==> config.mk <==
export PLATFORM = asap7
export DESIGN_NAME = branch_resolve
export DESIGN_NICKNAME = d
export VERILOG_FILES = /design/src/rtl/bp_pkg.sv /design/src/rtl/pred_stage_reg.sv /design/src/rtl/branch_resolve.sv
export SDC_FILE = /design/constraint.sdc
export NUM_CORES = 1
export LEC_CHECK = 0
export ABC_AREA = 1
export BUFFER_PORTS_ARGS = -buffer_cell BUFx3_ASAP7_75t_R
export CAP_MARGIN = 20
export CELL_PAD_IN_SITES_DETAIL_PLACEMENT = 1
export CELL_PAD_IN_SITES_GLOBAL_PLACEMENT = 2
export CORE_MARGIN = 1
export CORE_UTILIZATION = 32
export CORNER = BC
export DETAILED_ROUTE_END_ITERATION = 12
export PLACE_DENSITY_LB_ADDON = 0.1
export RECOVER_POWER = 100
export SLEW_MARGIN = 20
export SYNTH_ARGS = -nofsm -noshare
export SYNTH_HDL_FRONTEND = slang
export SYNTH_HIERARCHICAL = 1
export SYNTH_MINIMUM_KEEP_SIZE = 0
export SYNTH_SLANG_ARGS = --single-unit
==> constraint.sdc <==
# times in ps, capacitances in fF
create_clock -name clk -period 610 [get_ports clk]
set_input_delay 30.5 -clock clk [delete_from_list [all_inputs] [get_ports clk]]
set_output_delay 30.5 -clock clk [all_outputs]
set_load 5 [all_outputs]
==> src/rtl/bp_pkg.sv <==
// rtl/bp_pkg.sv - shared branch-prediction types and width defaults
package bp_pkg;

  localparam int PC_W_DEF  = 32;
  localparam int CNT_W_DEF = 32;

  // One in-flight prediction as it travels from fetch toward execute.
  typedef struct packed {
    logic                valid;
    logic [PC_W_DEF-1:0] pc;
    logic                pred_taken;
    logic [PC_W_DEF-1:0] pred_target;
  } pred_t;

endpackage

==> src/rtl/pred_stage_reg.sv <==
// rtl/pred_stage_reg.sv - one pipeline slot of prediction state with stall and flush
module pred_stage_reg
  import bp_pkg::*;
(
  input  logic  clk,
  input  logic  rst_n,
  input  logic  stall,
  input  logic  flush,
  input  pred_t d,
  output pred_t q
);

  // Flush only kills the slot; the stale payload is harmless once valid is low.
  always_ff @(posedge clk or negedge rst_n) begin
    if (!rst_n) begin
      q <= '0;
    end else if (flush) begin
      q.valid <= 1'b0;
    end else if (!stall) begin
      q <= d;
    end
  end

endmodule

==> src/rtl/branch_resolve.sv <==
// rtl/branch_resolve.sv - resolves EX-stage branches against carried BTB predictions
module branch_resolve
  import bp_pkg::*;
#(
  parameter int PC_W  = PC_W_DEF,
  parameter int CNT_W = CNT_W_DEF
) (
  input  logic             clk,
  input  logic             rst_n,
  input  logic [PC_W-1:0]  PC_IF,
  input  logic             isTakenBr_BTB,
  input  logic [PC_W-1:0]  predictedPC,
  input  logic             stall_ID,
  input  logic             stall_EX,
  input  logic             ex_is_branch,
  input  logic             ex_taken,
  input  logic [PC_W-1:0]  ex_target,
  output logic             mispredict,
  output logic [PC_W-1:0]  redirect_pc,
  output logic             wr_req,
  output logic [PC_W-1:0]  PC_EX,
  output logic [PC_W-1:0]  PC_Branch,
  output logic             isTakenBr_Ex,
  output logic [CNT_W-1:0] branch_cnt,
  output logic [CNT_W-1:0] mispredict_cnt
);

  localparam logic [CNT_W-1:0] CNT_MAX = '1;

  pred_t id_d, id_q, ex_d, ex_q;
  logic  resolve, dir_wrong, tgt_wrong;

  always_comb begin
    id_d             = '0;
    id_d.valid       = 1'b1;
    id_d.pc          = PC_IF;
    id_d.pred_taken  = isTakenBr_BTB;
    id_d.pred_target = predictedPC;
  end

  // A held ID stage must not be duplicated into EX, so EX receives a bubble.
  always_comb begin
    ex_d = '0;
    if (!stall_ID) ex_d = id_q;
  end

  pred_stage_reg u_id_reg (
    .clk   (clk),
    .rst_n (rst_n),
    .stall (stall_ID),
    .flush (mispredict),
    .d     (id_d),
    .q     (id_q)
  );

  pred_stage_reg u_ex_reg (
    .clk   (clk),
    .rst_n (rst_n),
    .stall (stall_EX),
    .flush (mispredict),
    .d     (ex_d),
    .q     (ex_q)
  );

  assign resolve    = ex_q.valid & ex_is_branch & ~stall_EX;
  assign dir_wrong  = ex_q.pred_taken ^ ex_taken;
  assign tgt_wrong  = ex_q.pred_taken & ex_taken & (ex_q.pred_target != ex_target);
  assign mispredict = resolve & (dir_wrong | tgt_wrong);

  always_comb begin
    redirect_pc = '0;
    if (mispredict) redirect_pc = ex_taken ? ex_target : ex_q.pc + PC_W'(4);
  end

  assign wr_req       = resolve;
  assign PC_EX        = resolve ? ex_q.pc : '0;
  assign PC_Branch    = resolve ? ex_target : '0;
  assign isTakenBr_Ex = resolve & ex_taken;

  always_ff @(posedge clk or negedge rst_n) begin
    if (!rst_n) begin
      branch_cnt     <= '0;
      mispredict_cnt <= '0;
    end else begin
      if (resolve && branch_cnt != CNT_MAX) branch_cnt <= branch_cnt + CNT_W'(1);
      if (mispredict && mispredict_cnt != CNT_MAX) mispredict_cnt <= mispredict_cnt + CNT_W'(1);
    end
  end

endmodule

==> asap7_excerpts/config.mk <==
# Some lines of asap7/config.mk
# A value set with ?= is a default, which the design's own settings replace.
export DONT_USE_CELLS          = *x1p*_ASAP7* *xp*_ASAP7*
export DONT_USE_CELLS          += SDF* ICG*
export MIN_ROUTING_LAYER       ?= M2
export MIN_CLK_ROUTING_LAYER   ?= M4
export MAX_ROUTING_LAYER       ?= M7
==> asap7_excerpts/tech.lef <==
# Some lines of asap7/lef/asap7_tech_1x_201209.lef
LAYER M2
  TYPE ROUTING ;
  DIRECTION HORIZONTAL ;
  WIDTH 0.018 ;
  PITCH 0.045 0.036 ;
END M2
LAYER M3
  TYPE ROUTING ;
  DIRECTION VERTICAL ;
  PITCH 0.036 ;
  WIDTH 0.018 ;
END M3
LAYER M4
  TYPE ROUTING ;
  DIRECTION HORIZONTAL ;
  PITCH 0.048 ;
  WIDTH 0.024 ;
END M4
LAYER M5
  TYPE ROUTING ;
  DIRECTION VERTICAL ;
  PITCH 0.048 ;
  WIDTH 0.024 ;
END M5
LAYER M6
  TYPE ROUTING ;
  DIRECTION HORIZONTAL ;
  PITCH 0.064 ;
  WIDTH 0.032 ;
END M6
LAYER M7
  TYPE ROUTING ;
  DIRECTION VERTICAL ;
  PITCH 0.064 ;
  WIDTH 0.032 ;
  TYPE ROUTING ;
  DIRECTION VERTICAL ;
END M7
# Some lines of asap7/lef/asap7sc7p5t_28_R_1x_220121a.lef
SITE asap7sc7p5t
  CLASS CORE ;
  SIZE 0.054 BY 0.270 ;
END asap7sc7p5t
==> asap7_excerpts/setRC.tcl <==
# Some lines of asap7/setRC.tcl
# Resistance in kohm and capacitance in fF, per um of wire. Final timing uses extracted values instead.
set_layer_rc -layer M2 -resistance 4.62311E-02 -capacitance 1.84542E-01
set_layer_rc -layer M3 -resistance 3.63251E-02 -capacitance 1.53955E-01
set_layer_rc -layer M4 -resistance 2.03083E-02 -capacitance 1.89434E-01
set_layer_rc -layer M5 -resistance 1.93005E-02 -capacitance 1.71593E-01
set_layer_rc -layer M6 -resistance 1.18619E-02 -capacitance 1.76146E-01
set_layer_rc -layer M7 -resistance 1.25311E-02 -capacitance 1.47030E-01
set_wire_rc -signal -resistance 3.23151E-02 -capacitance 1.73323E-01
set_wire_rc -clock -resistance 5.13971E-02 -capacitance 1.44549E-01
==> asap7_excerpts/cells.lib <==
/* Excerpt of the cell library that the flow read, with its values unchanged. Cells: for some kinds
   of gate, the type with the most total area after synthesis of the first run. Some cells of the
   worst setup path after layout of the first run are included. Some of that path's arcs have their
   delay table, with only the index points near the path's slews and loads. Where several tables fit
   an arc's edges, the slowest sets its delay; tables that set no delay on this path are left out.
   Units and nominal conditions, the same in each file, are given once. Everything else is left out.
   */
/* asap7/lib/NLDM/asap7sc7p5t_AO_RVT_FF_nldm_211120.lib.gz */
library (asap7sc7p5t_AO_RVT_FF_nldm_211120) {
  delay_model : table_lookup;
  capacitive_load_unit (1,ff);
  leakage_power_unit : "1pW";
  time_unit : "1ps";
  voltage_unit : "1V";
  input_threshold_pct_fall : 50;
  input_threshold_pct_rise : 50;
  nom_temperature : 0;
  nom_voltage : 0.77;
  output_threshold_pct_fall : 50;
  output_threshold_pct_rise : 50;
  slew_lower_threshold_pct_fall : 10;
  slew_lower_threshold_pct_rise : 10;
  slew_upper_threshold_pct_fall : 90;
  slew_upper_threshold_pct_rise : 90;
  operating_conditions (PVT_0P77V_0C) {
    process : 1;
    temperature : 0;
    voltage : 0.77;
  }
  lu_table_template (delay_template_7x7_x1) {
    variable_1 : input_net_transition;
    variable_2 : total_output_net_capacitance;
  }
  cell (AOI21x1_ASAP7_75t_R) {
    area : 0.11664;
    pin (Y) {
      direction : output;
      function : "(!A1 * !B) + (!A2 * !B)";
      max_capacitance : 23.04;
      timing () {
        related_pin : "B";
        timing_sense : negative_unate;
        timing_type : combinational;
        when : "(A1 * !A2)";
        cell_rise (delay_template_7x7_x1) {
          index_1 ("10, 20");
          index_2 ("1.44, 2.88, 5.76");
          values ( \
            "10.9626, 14.6989, 22.0752", \
            "13.8547, 17.8818, 25.2913" \
          );
        }
      }
    }
    pin (A1) {
      direction : input;
      capacitance : 1.23979;
      rise_capacitance : 1.22328;
      fall_capacitance : 1.23979;
    }
    pin (A2) {
      direction : input;
      capacitance : 1.08977;
      rise_capacitance : 1.08884;
      fall_capacitance : 1.08977;
    }
    pin (B) {
      direction : input;
      capacitance : 1.24162;
      rise_capacitance : 1.24162;
      fall_capacitance : 1.23913;
    }
  }
}
/* asap7/lib/NLDM/asap7sc7p5t_INVBUF_RVT_FF_nldm_220122.lib.gz */
library (asap7sc7p5t_INVBUF_RVT_FF_nldm_211120) {
  lu_table_template (delay_template_7x7_x1) {
    variable_1 : input_net_transition;
    variable_2 : total_output_net_capacitance;
  }
  cell (BUFx2_ASAP7_75t_R) {
    area : 0.0729;
    pin (Y) {
      direction : output;
      function : "A";
      max_capacitance : 92.16;
      timing () {
        related_pin : "A";
        timing_sense : positive_unate;
        timing_type : combinational;
        cell_fall (delay_template_7x7_x1) {
          index_1 ("160, 320");
          index_2 ("46.08, 92.16");
          values ( \
            "93.3994, 146.873", \
            "108.192, 161.789" \
          );
        }
      }
    }
    pin (A) {
      direction : input;
      capacitance : 0.577042;
      rise_capacitance : 0.577042;
      fall_capacitance : 0.576706;
    }
  }
  cell (INVx1_ASAP7_75t_R) {
    area : 0.04374;
    leakage_power () {
      value : 32.6162;
    }
    pin (Y) {
      direction : output;
      function : "!A";
      max_capacitance : 46.08;
      timing () {
        related_pin : "A";
        timing_sense : negative_unate;
        timing_type : combinational;
        cell_fall (delay_template_7x7_x1) {
          index_1 ("10, 20");
          index_2 ("0.72, 1.44, 2.88");
          values ( \
            "5.91043, 7.93671, 11.3697", \
            "7.4414, 10.1602, 14.3589" \
          );
        }
      }
    }
    pin (A) {
      direction : input;
      capacitance : 0.683716;
      rise_capacitance : 0.683678;
      fall_capacitance : 0.683716;
    }
  }
}
/* asap7/lib/NLDM/asap7sc7p5t_OA_RVT_FF_nldm_211120.lib.gz */
library (asap7sc7p5t_OA_RVT_FF_nldm_211120) {
  lu_table_template (delay_template_7x7_x1) {
    variable_1 : input_net_transition;
    variable_2 : total_output_net_capacitance;
  }
  cell (OA21x2_ASAP7_75t_R) {
    area : 0.10206;
    pin (Y) {
      direction : output;
      function : "(A1 * B) + (A2 * B)";
      max_capacitance : 92.16;
      timing () {
        related_pin : "B";
        timing_sense : positive_unate;
        timing_type : combinational;
        when : "(A1 * !A2)";
        cell_rise (delay_template_7x7_x1) {
          index_1 ("80, 160, 320");
          index_2 ("1.44, 2.88");
          values ( \
            "25.7161, 28.3808", \
            "31.0501, 33.8855", \
            "37.5161, 40.666" \
          );
        }
      }
    }
    pin (A1) {
      direction : input;
      capacitance : 0.618357;
      rise_capacitance : 0.61012;
      fall_capacitance : 0.618357;
    }
    pin (A2) {
      direction : input;
      capacitance : 0.64849;
      rise_capacitance : 0.64849;
      fall_capacitance : 0.648421;
    }
    pin (B) {
      direction : input;
      capacitance : 0.636321;
      rise_capacitance : 0.636321;
      fall_capacitance : 0.629252;
    }
  }
  cell (OAI21x1_ASAP7_75t_R) {
    area : 0.11664;
    leakage_power () {
      value : 91.5746;
    }
    pin (Y) {
      direction : output;
      function : "(!A1 * !A2) + (!B)";
      max_capacitance : 46.08;
    }
    pin (A1) {
      direction : input;
      capacitance : 1.23921;
      rise_capacitance : 1.23921;
      fall_capacitance : 1.22492;
    }
    pin (A2) {
      direction : input;
      capacitance : 1.07892;
      rise_capacitance : 1.07761;
      fall_capacitance : 1.07892;
    }
    pin (B) {
      direction : input;
      capacitance : 1.37889;
      rise_capacitance : 1.37827;
      fall_capacitance : 1.37889;
    }
  }
}
/* asap7/lib/NLDM/asap7sc7p5t_SIMPLE_RVT_FF_nldm_211120.lib.gz */
library (asap7sc7p5t_SIMPLE_RVT_FF_nldm_250407) {
  lu_table_template (delay_template_7x7) {
    variable_1 : input_net_transition;
    variable_2 : total_output_net_capacitance;
  }
  cell (NAND2x1_ASAP7_75t_R) {
    area : 0.08748;
    cell_leakage_power : 73.0228;
    leakage_power () {
      value : 73.0228;
    }
    pin (Y) {
      direction : output;
      function : "(!A) + (!B)";
      max_capacitance : 46.08;
      timing () {
        related_pin : "B";
        timing_sense : negative_unate;
        timing_type : combinational;
        cell_fall (delay_template_7x7) {
          index_1 ("10, 20, 40");
          index_2 ("0.72, 1.44");
          values ( \
            "6.2146, 8.04685", \
            "7.52647, 9.95867", \
            "9.01385, 12.2779" \
          );
        }
      }
    }
    pin (A) {
      direction : input;
      capacitance : 1.07898;
      rise_capacitance : 1.07898;
      fall_capacitance : 1.04531;
    }
    pin (B) {
      direction : input;
      capacitance : 1.08055;
      rise_capacitance : 1.07894;
      fall_capacitance : 1.08055;
    }
  }
  cell (NOR2x1_ASAP7_75t_R) {
    area : 0.08748;
    cell_leakage_power : 45.8729;
    leakage_power () {
      value : 45.8729;
    }
    pin (Y) {
      direction : output;
      function : "(!A * !B)";
      max_capacitance : 46.08;
    }
    pin (A) {
      direction : input;
      capacitance : 1.08944;
      rise_capacitance : 1.05275;
      fall_capacitance : 1.08944;
    }
    pin (B) {
      direction : input;
      capacitance : 1.10419;
      rise_capacitance : 1.10419;
      fall_capacitance : 1.10223;
    }
  }
}
/* asap7/lib/NLDM/asap7sc7p5t_SEQ_RVT_FF_nldm_220123.lib */
library (asap7sc7p5t_SEQ_RVT_FF_nldm_220123) {
  cell (DFFASRHQNx1_ASAP7_75t_R) {
    area : 0.37908;
    leakage_power () {
      value : 190.671;
    }
    pin (QN) {
      direction : output;
      function : "IQN";
      max_capacitance : 46.08;
    }
    pin (CLK) {
      direction : input;
      capacitance : 0.503152;
      rise_capacitance : 0.503152;
      fall_capacitance : 0.502958;
    }
    pin (D) {
      direction : input;
      capacitance : 0.623429;
      rise_capacitance : 0.623429;
      fall_capacitance : 0.620511;
    }
    pin (RESETN) {
      direction : input;
      capacitance : 0.802909;
      rise_capacitance : 0.802909;
      fall_capacitance : 0.800303;
    }
    pin (SETN) {
      direction : input;
      capacitance : 1.16446;
      rise_capacitance : 1.16211;
      fall_capacitance : 1.16446;
    }
    ff (IQN,IQNN) {
      clear : "!SETN";
      clocked_on : "CLK";
      next_state : "!D";
      preset : "!RESETN";
    }
  }
}
[The excerpt's cells in the synthesized netlist of the first run]
Instances and area
  DFFASRHQNx1: count 196, area 74.300 µm²
  NAND2x1: count 291, area 25.457 µm²
  OAI21x1: count 203, area 23.678 µm²
  NOR2x1: count 177, area 15.484 µm²
  INVx1: count 298, area 13.035 µm²
  BUFx2: count 48, area 3.499 µm²
  AOI21x1: count 20, area 2.333 µm²
  OA21x2: count 7, area 0.714 µm²
  types not in the excerpt (20): count 427, area 54.544 µm²
  all cells: count 1667, area 213.043 µm²

[Slew, load and delay along the final worst setup path of the first run]
Loads are pin plus wire capacitance. Wire resistance can move a delay away from a plain table lookup.
Start of the path
  path kind: flip-flop to flip-flop
  clock arrival at the launching flip-flop: 63.8 ps
Arcs
  DFFASRHQNx1: pins CLK -> QN, edge in and out rise -> fall, wire delay to the input 0.0 ps, input slew 12.9 ps, load 1.94 fF, cell delay 44.9 ps
  INVx1: pins A -> Y, edge in and out fall -> rise, wire delay to the input 0.1 ps, input slew 22.2 ps, load 0.68 fF, cell delay 8.9 ps
  AND3x1: pins B -> Y, edge in and out rise -> rise, wire delay to the input 0.1 ps, input slew 10.2 ps, load 33.06 fF, cell delay 93.9 ps
  OA21x2: pins B -> Y, edge in and out rise -> rise, wire delay to the input 4.2 ps, input slew 218.0 ps, load 2.15 fF, cell delay 34.8 ps
  INVx1: pins A -> Y, edge in and out rise -> fall, wire delay to the input 0.1 ps, input slew 14.3 ps, load 1.28 fF, cell delay 8.3 ps
  AOI21x1: pins B -> Y, edge in and out fall -> rise, wire delay to the input 0.1 ps, input slew 10.0 ps, load 4.13 fF, cell delay 17.8 ps
  NOR2x1: pins A -> Y, edge in and out rise -> fall, wire delay to the input 0.3 ps, input slew 29.5 ps, load 44.18 fF, cell delay 107.1 ps
  BUFx2: pins A -> Y, edge in and out fall -> fall, wire delay to the input 2.3 ps, input slew 246.1 ps, load 54.02 fF, cell delay 103.6 ps
  NAND2x1: pins B -> Y, edge in and out fall -> rise, wire delay to the input 12.8 ps, input slew 156.8 ps, load 1.29 fF, cell delay 30.4 ps
  NAND2x1: pins B -> Y, edge in and out rise -> fall, wire delay to the input 0.1 ps, input slew 33.9 ps, load 0.66 fF, cell delay 8.3 ps
End of the path
  arrival time: 541.8 ps
  required time: 665.7 ps
  slack: 124.0 ps

==> results of run 1 <==
-- through the flow --
step / power (W) / instances
6_report: 0.00138 / 2522
4_1_cts: 0.00140 / 2518
3_3_place_gp: 0.000861 / 2296
5_1_grt: 0.00143 / 2522
3_5_place_dp: 0.000863 / 2296
2_1_floorplan: 0.000768 / 1861
-- Yosys cell counts --
cell / number / area [um2]
AND2x4: 3 / 0.437
DFFASRHQNx1: 196 / 74.3
XOR2x2: 75 / 12.0
TIEHIx1: 3 / 0.131
NOR3x1: 10 / 1.60
BUFx12f: 9 / 2.36
OR4x1: 3 / 0.306
AND2x2: 101 / 8.84
AND3x1: 42 / 3.67
NAND2x2: 64 / 9.33
BUFx3: 20 / 1.75
BUFx2: 48 / 3.50
NOR2x1: 177 / 15.5
AO21x1: 10 / 0.875
INVx1: 298 / 13.0
OAI21x1: 203 / 23.7
NOR2x2: 5 / 0.729
OR3x1: 1 / 0.0875
NAND2x1: 291 / 25.5
OA21x2: 7 / 0.714
AND4x1: 12 / 1.22
BUFx4f: 2 / 0.233
OR5x1: 1 / 0.117
NAND3x1: 10 / 1.60
AOI211x1: 21 / 3.67
XNOR2x2: 30 / 4.81
BUFx6f: 5 / 0.729
AOI21x1: 20 / 2.33
-- worst reg2reg max path, stage delays in order, from the launching register on --
cell and delay (ps):
DFFASRHQNx1 45, INVx1 9, AND3x1 94, OA21x2 39, INVx1 8, AOI21x1 18, NOR2x1 107, BUFx2 106
NAND2x1 43, NAND2x1 8
-- flip-flops by register name (all words and copies together), names as in the netlist --
name            cells
branch_cnt         32
mispredict_cnt     32
u_ex_reg/q         66
u_id_reg/q         66
-- worst min path at each step --
stage,start,end,slack (ps),depth (start not counted)
global placement,mispredict_cnt[31],mispredict_cnt[31],37,1
CTS,predictedPC[10],u_id_reg/q[10],0.01,5
detailed placement,mispredict_cnt[31],mispredict_cnt[31],37,1
finish,predictedPC[10],u_id_reg/q[10],4,5
global route,predictedPC[10],u_id_reg/q[10],0.4,5
floorplan,rst_n,branch_cnt[0],14,0
-- power by group through the flow --
stage          sequential (W)  combinational [W]  clock (W)
6_report             0.000441           0.000429   0.000510
5_1_grt              0.000444           0.000453   0.000535
4_1_cts              0.000441           0.000443   0.000519
3_5_place_dp         0.000449           0.000414          0
3_3_place_gp         0.000448           0.000412          0
2_1_floorplan        0.000444           0.000324          0
-- metal layers --
layer / vias to the layer above / global-route usage [%]
M6: 0 / 0
M5: 0 / 2.17
M1: 6016 / -
M7: - / 0
M4: 173 / 2.68
M3: 511 / 19.3
M2: 8749 / 19.3
-- what timing repair did --
item | CTS | global route
resized for setup | 0 | 0
hold buffers | 190 | 0
hold endpoints to repair | 80 | 0
-- logic make-up after synthesis --
logic type,after synthesis,share of synthesized area (%)
AO/OA/AOI/OAI,261,14.7
XOR/XNOR,105,7.90
buffers and inverters,382,10.1
flip-flops,196,34.9
other,3,0.0616
AND/OR/NAND/NOR,720,32.3
-- area by class of cell --
type	count	area (um2)	share of cell area, %
Multi-Input combinational cell	1086	117	44.1
Clock inverter	13	2.64	0.997
Clock buffer	19	5.55	2.10
Inverter	298	13.0	4.93
Tie cell	197	8.62	3.26
Tap cell	238	6.94	2.62
Sequential cell	196	74.3	28.1
Timing Repair Buffer	475	36.7	13.9
==> out/metrics.csv, run 1 <==
metric,value,unit
routed length per instance,2.22,um
CP max stage delay,107,ps
CP max FO,39,
Syn Std Cell Area,213,um2
Worst-Skew Late Latency,67,ps
maximum clock rate,2.06,GHz
hold slack,3.72,ps
Ports,266,
Final setup viols,0,
Reg2Reg Setup Slack,124,ps
post-route minimum period,486,ps
Slew @ Worst Pin,360,ps
total grt overflow,0,
Reg power frac,32.0,%
most frequent cells in the layout,"BUFx2, INVx1, NAND2x1",
Slew Limit Fails,94,
Worst Path Buf+Inv,3,
FF-to-FF Start,u_ex_reg/q[65],
Global Route Usage Sum,8.96,%
Final Cell Area,265,um2
"Reg clk slew, reported paths",13,ps
final worst slack,124,ps
Antenna Nets Post-Route,0,
most common library cell in the layout ignoring fill and taps,BUFx2,
worst r2r path cells,9,
Worst setup EP type,flop,
DR top layer,M5,
CP Depth,9,
Int Pwr,0.000859,W
switching pwr,0.000521,W
critical path launch point type,flop,
origin of the worst setup path,u_ex_reg/q[65],
M4 Wirelength,312,um
Slew headroom,-12.4,%
M3 Wirelength,2.85,mm
Setup crit end,u_ex_reg/q[62],
iteration-0 DRC count of the detailed router,222,
"Req. time, crit path",666,ps
router iterations before antenna repair,4,
Synth warnings,34,
CTS sink count,196,
total negative slack,0,ps
share of total power in the clock network,37.0,%
DP Area,245,um2
largest net degree at the start of global routing,94,
Worst path slowest cell,NOR2x1,
num rows,95,
failing checks,"max-capacitance violations, max-slew violations",
CTS tree,done,
Final HPWL DP,4.14,mm
port bufs,265,
syn_area_per_cell,0.128,um2
die height,27.8,um
Vias,15400,
die area,773,um2
Post-CTS Setup Repair Bufs,0,
switching share of power,37.7,%
DRT M2 WL,2.26,mm
# DRC,0,
kind of critical path,flop to flop,
Core ar.,661,um2
Antenna diodes,0,
initial core utilization,32.2,%
RSZ-0062 raised after global routing,no,
Crit path max-delay family,simple AND/OR/NAND/NOR gates,
Area Overhead vs Synth,24.2,%
Hold Fails Final Rpt,0,
Gate power share,31.1,%
Peak VDD IR,2.66,mV
"Seq/Total Area, Yosys",34.9,%
clk root buf,BUFx8,
Worst Path Arrival,542,ps
Final Core Density,40.1,%
vias in the first global route,15500,
Final Net Count,2374,
CTS Buf Count,17,
Leakage,147,nW
vias per cell,6.13,
first-pass GRT wire length,8.50,mm
filler cell count,4403,
H-tree levels,4,
WL final,5.61,mm
worst hold path class,primary input to flop,
clock skew,9.58,ps
Final Cycle Share,79.7,%
share of cells above drive strength 1,34.5,%
unique cell type count in the Yosys netlist,28,
RR Endpoint,u_ex_reg/q[62],
die width,27.8,um
Place WS,219,ps
status,"finished, violations left",
cells after synthesis,1667,
Yosys reg bits,196,
power per cell area,5220,nW/um2
clk buf depth,2,
CP Cell Sequence,INVx1 > AND3x1 > OA21x2 > INVx1 > AOI21x1 > NOR2x1 > BUFx2 > NAND2x1 > NAND2x1,
gp weighted congestion,0.566,
max cap viols,1,
Note: power is estimated with default switching activity, not from simulation.
==> run 2: changes to the inputs <==
Clock period 610 ps to 466 ps, I/O delays scaled along.
==> run 2 against run 1 <==
Net effect: the flow now finishes without violations; largest power group unchanged; combinational power grew 34%; count of clock-buffer cells in the layout grew 3; hold slack improved by 0.25 ps; critical endpoint is now u_id_reg/q[43]; sequential share of layout area decreased by 0.22 points; global-route usage is 0.19 points higher; first-iteration DRC count down 14%; final cell count rose by 1.8%; via count grew 0.20%; power is 34% higher; wire length rose by 2.2%; critical path depth grew 5.
==> out/metrics.csv, run 2 (same netlist as run 1, synthesis figures left out) <==
metric,value,unit,change
Ports,266,,unchanged
Hold EP,u_id_reg/q[24],,
post-cts gate resize count,0,,unchanged
Worst Path Arrival,468,ps,-74 ps
gp weighted congestion,0.558,,-1.4%
Slew Limit Fails,0,,-100%
Place WS,135,ps,-84.4 ps
total grt overflow,0,,unchanged
worst hold path class,primary input to flop,,
vias per cell,6.03,,-1.6%
Final HPWL DP,4.22,mm,+2.0%
router iterations before antenna repair,4,,unchanged
clock skew,9.86,ps,+0.281 ps
"Req. time, crit path",523,ps,-142 ps
most frequent cells in the layout,"BUFx2, INVx1, NAND2x1",,
RSZ-0062 raised after global routing,no,,
first-pass GRT wire length,8.66,mm,+2.0%
num rows,95,,unchanged
"Reg clk slew, reported paths",16,ps,+3 ps
CTS tree,done,,
port bufs,265,,unchanged
post-route minimum period,411,ps,-75.3 ps
M3 Wirelength,2.87,mm,+0.63%
maximum clock rate,2.43,GHz,+18%
kind of critical path,flop to flop,,
worst r2r path cells,14,,+5
Slew @ Worst Pin,300,ps,-59.6 ps
share of cells above drive strength 1,35.7,%,+1.1 points
routed length per instance,2.23,um,+0.37%
Reg2Reg Setup Slack,55,ps,-69 ps
Peak VDD IR,3.88,mV,+46%
cell depth of the worst hold path,6,,+1
iteration-0 DRC count of the detailed router,191,,-14%
FF-to-FF Start,u_ex_reg/q[24],,
largest net degree at the start of global routing,77,,-18%
Vias,15500,,+0.20%
CTS sink count,196,,unchanged
initial core utilization,32.2,%,unchanged
max cap viols,0,,-1
DRT M2 WL,2.32,mm,+2.6%
vias in the first global route,15600,,+0.75%
top flop regs,"u_ex_reg/q x66, u_id_reg/q x66",,
Final Cell Area,267,um2,+0.78%
Final Net Count,2419,,+1.9%
die height,27.8,um,unchanged
Worst-Skew Late Latency,67,ps,about the same
Global Route Usage Sum,9.14,%,+0.19 points
die area,773,um2,unchanged
die width,27.8,um,unchanged
Antenna diodes,0,,unchanged
Leakage,149,nW,+1.2%
CTS Buf Count,17,,unchanged
hold slack,3.98,ps,+0.252 ps
status,"complete, no violations",,
# DRC,0,,unchanged
Hold Fails Final Rpt,0,,unchanged
Worst setup EP type,flop,,
Core ar.,661,um2,unchanged
clk buf depth,2,,unchanged
RR Endpoint,u_id_reg/q[43],,
hold path start,predictedPC[24],,
Antenna Nets Post-Route,0,,unchanged
Final setup viols,0,,unchanged
Slew headroom,6.25,%,+19 points
WL final,5.73,mm,+2.2%
final worst slack,55.3,ps,-68.7 ps
clk root buf,BUFx8,,
most common library cell in the layout ignoring fill and taps,BUFx2,,
H-tree levels,4,,unchanged
CP max FO,26,,-33%
critical path launch point type,flop,,
Area Overhead vs Synth,25.2,%,
DP Area,245,um2,+0.20%
power per cell area,6930,nW/um2,+33%
Final Cycle Share,88.1,%,+8.5 points
total negative slack,0,ps,unchanged
M4 Wirelength,366,um,+17%
[run 2: metal layers]
metal  up-vias  part of all wire (%)  global-route usage [%]
M7           -                     0                       0
M5           2                   3.1                    2.25
M4         155                   6.4                    3.07
M1        6106                     -                       -
M2        8692                    40                    19.9
M3         525                    50                    19.3
M6           0                     0                       0
[run 2: where the power goes]
part	internal (W)	leakage, nW	switching, W	total, W
logic	0.000232	120	0.000344	0.000576
clock network	0.000405	7.12	0.000292	0.000696
registers	0.000539	21.6	0.0000379	0.000577
total	0.00118	149	0.000673	0.00185
[run 2: area by class of cell]
| cell class | count | area (um2) |
|---|---|---|
| clock buffers | 22 | 6.31 |
| fillers | 4435 | 394 |
| flip-flops and latches | 196 | 74.3 |
| repair buffers | 520 | 39.6 |
| tie cells | 197 | 8.62 |
| inverters | 298 | 13.0 |
| multi-input cells | 1086 | 116 |
| well taps | 238 | 6.94 |
| clock inverters | 10 | 1.43 |
[run 2: worst max-delay path by stage]
| stage | cells past startpoint | startpoint | endpoint | slack (ps) |
|---|---|---|---|---|
| floorplan | 14 | u_ex_reg/q[6] | u_ex_reg/q[46] | 189 |
| global placement | 12 | ex_taken | u_id_reg/q[64] | 136 |
| detailed placement | 12 | u_ex_reg/q[6] | u_id_reg/q[57] | 135 |
| CTS | 12 | u_ex_reg/q[0] | redirect_pc[30] | 74 |
| global route | 14 | u_ex_reg/q[24] | u_id_reg/q[43] | 34 |
| finish | 14 | u_ex_reg/q[24] | u_id_reg/q[43] | 55 |
[run 2: worst max-delay path, stage by stage (launching register included)]
cell and delay, ps:
DFFASRHQNx1 40, INVx1 14, XOR2x2 31, NOR2x1 10
NAND2x1 9, NOR2x1 10, NAND2x1 9, NOR2x1 10
AOI21x1 24, NOR2x1 114, BUFx2 69, NAND2x2 14
BUFx2 15, NAND2x1 6, BUFx2 14
[run 2: stage by stage]
step,utilization (%),std cells,total power [W]
2_1_floorplan,-,1861,0.00101
3_3_place_gp,37.1,2303,0.00113
3_5_place_dp,37.1,2303,0.00113
4_1_cts,40.8,2564,0.00188
5_1_grt,40.4,2567,0.00192
6_report,40.4,2567,0.00185
[run 2: timing repair]
item	in CTS	in global routing
setup buffers	0	0
hold endpoints to repair	94	8
hold buffers	229	2
==> run 3: changes to the inputs <==
Clock period 466 ps to 500 ps, I/O delays scaled along.
==> run 3 against run 2 <==
Net effect: largest cell class unchanged; largest power group unchanged; global-route usage shrank 0.10 points; first-iteration DRC count up 14%; the run now ends with max-slew violations unresolved; wire length is 1.5% lower.
==> out/metrics.csv, run 3 (same netlist as run 1, synthesis figures left out) <==
metric,value,unit,change
Global Route Usage Sum,9.04,%,-0.10 points
Slew Limit Fails,20,,+20
Final Cycle Share,81.7,%,-6.5 points
crit-path most repeated cell,INVx1,,
RSZ-0062 raised after global routing,no,,
Worst-Skew Late Latency,66,ps,about the same
"Req. time, crit path",543,ps,+20 ps
router iterations before antenna repair,3,,-1
clock skew,7.19,ps,-2.67 ps
CP max stage delay,126,ps,+12 ps
most common library cell in the layout ignoring fill and taps,BUFx2,,
WL final,5.65,mm,-1.5%
max cap viols,0,,unchanged
clk buf depth,2,,unchanged
Final Net Count,2392,,-1.1%
Final setup viols,0,,unchanged
clk root buf,BUFx8,,
CTS tree,done,,
"Reg clk slew, reported paths",16,ps,about the same
num rows,95,,unchanged
vias in the first global route,15400,,-1.3%
die height,27.8,um,unchanged
post-route minimum period,408,ps,-2.39 ps
maximum clock rate,2.45,GHz,+0.58%
top flop regs,"u_ex_reg/q x66, u_id_reg/q x66",,
Antenna Nets Post-Route,0,,unchanged
CTS sink count,196,,unchanged
Ports,266,,unchanged
Slew @ Worst Pin,328,ps,+28.0 ps
Post-CTS Setup Repair Bufs,0,,unchanged
kind of critical path,flop to flop,,
most frequent cells in the layout,"BUFx2, INVx1, NAND2x1",,
Worst setup EP type,flop,,
critical path launch point type,flop,,
initial core utilization,32.2,%,unchanged
first-pass GRT wire length,8.58,mm,-0.99%
gp weighted congestion,0.566,,+1.3%
Crit path max-delay family,simple AND/OR/NAND/NOR gates,,
failing checks,max-slew violations,,
number of instances in the placed design,2301,,-0.087%
Antenna diodes,0,,unchanged
# DRC,0,,unchanged
largest net degree at the start of global routing,79,,+2.6%
Worst Path Arrival,452,ps,-17 ps
die width,27.8,um,unchanged
Vias,15300,,-0.87%
die area,773,um2,unchanged
post-cts gate resize count,0,,unchanged
worst hold path class,primary input to flop,,
H-tree levels,4,,unchanged
power per cell area,6360,nW/um2,-8.3%
Core ar.,661,um2,unchanged
CP max FO,37,,+42%
Worst Path Buf+Inv,3,,-1
routed length per instance,2.22,um,-0.41%
iteration-0 DRC count of the detailed router,218,,+14%
total grt overflow,0,,unchanged
Area Overhead vs Synth,24.6,%,
Final HPWL DP,4.19,mm,-0.63%
Hold Fails Final Rpt,0,,unchanged
CTS Buf Count,17,,unchanged
share of cells above drive strength 1,35.0,%,-0.70 points
total negative slack,0,ps,unchanged
status,"finished, violations left",,
Leakage,148,nW,-0.88%
port bufs,265,,unchanged
Slew headroom,-2.49,%,-8.7 points
Final Non-Filler Cells,2539,,-1.1%
CP Cell Sequence,INVx1 > AND3x1 > OA21x2 > INVx1 > AOI21x1 > BUFx3 > NAND2x1 > OAI21x1,,
vias per cell,6.04,,+0.23%
Peak VDD IR,3.65,mV,-6.0%
Worst path slowest cell,NAND2x1,,
## run 3: layer usage
layer | vias to the layer above | routed length, um | track usage, %
M2 | 8627 | 2260 | 19.8
M6 | 0 | 0 | 0
M3 | 511 | 2840 | 19.1
M7 | - | 0 | 0
M5 | 0 | 213 | 2.48
M4 | 157 | 332 | 2.69
M1 | 6051 | - | -
## run 3: path summary, 6_finish.rpt
| path | from | to | slack (ps) | cells past startpoint |
|---|---|---|---|---|
| max in group asynchronous | rst_n | mispredict_cnt[22] | 249 | 4 |
| worst max-delay path | u_ex_reg/q[65] | mispredict_cnt[17] | 92 | 8 |
| worst min register to register | mispredict_cnt[31] | mispredict_cnt[31] | 38 | 1 |
| min in group asynchronous | rst_n | branch_cnt[26] | 32 | 3 |
| worst max register to register | u_ex_reg/q[65] | mispredict_cnt[17] | 92 | 8 |
| worst min-delay path | predictedPC[5] | u_id_reg/q[5] | 5 | 6 |
## run 3: where the power goes
group	switching (W)	total, W	internal, W
sequential	0.0000356	0.000538	0.000502
combinational	0.000319	0.000527	0.000208
clock	0.000282	0.000622	0.000341
total	0.000636	0.00169	0.00105
## run 3: cell type report
class / count / area [um2]
multi-input cells: 1086 / 117
inverters: 298 / 13.0
tie cells: 197 / 8.62
repair buffers: 493 / 37.7
well taps: 238 / 6.94
clock buffers: 18 / 5.54
clock inverters: 13 / 2.62
flip-flops and latches: 196 / 74.3
fillers: 4374 / 395
## run 3: stage by stage
step	hold WS, ps	area [um2]	power (W)	worst slack (ps)	utilization, %
after floorplan	8.10	222	0.000937	223	-
final	5.23	265	0.00169	91.6	40.2
after global routing	1.82	265	0.00175	70.7	40.2
after global placement	37.3	245	0.00105	119	37.1
after detailed placement	37.4	245	0.00105	119	37.1
after CTS	0.0257	269	0.00172	106	40.7
## run 3: tightest hold or removal path, cell delays in order
cell and delay [ps]:
BUFx2 11, BUFx3 11, BUFx2 12, NAND2x1 7, BUFx2 13, NAND2x1 5
## run 3: timing repair
action	in CTS	in global routing
hold buffers	207	0
endpoints found under the hold margin	92	0
endpoints found under the setup margin	0	0
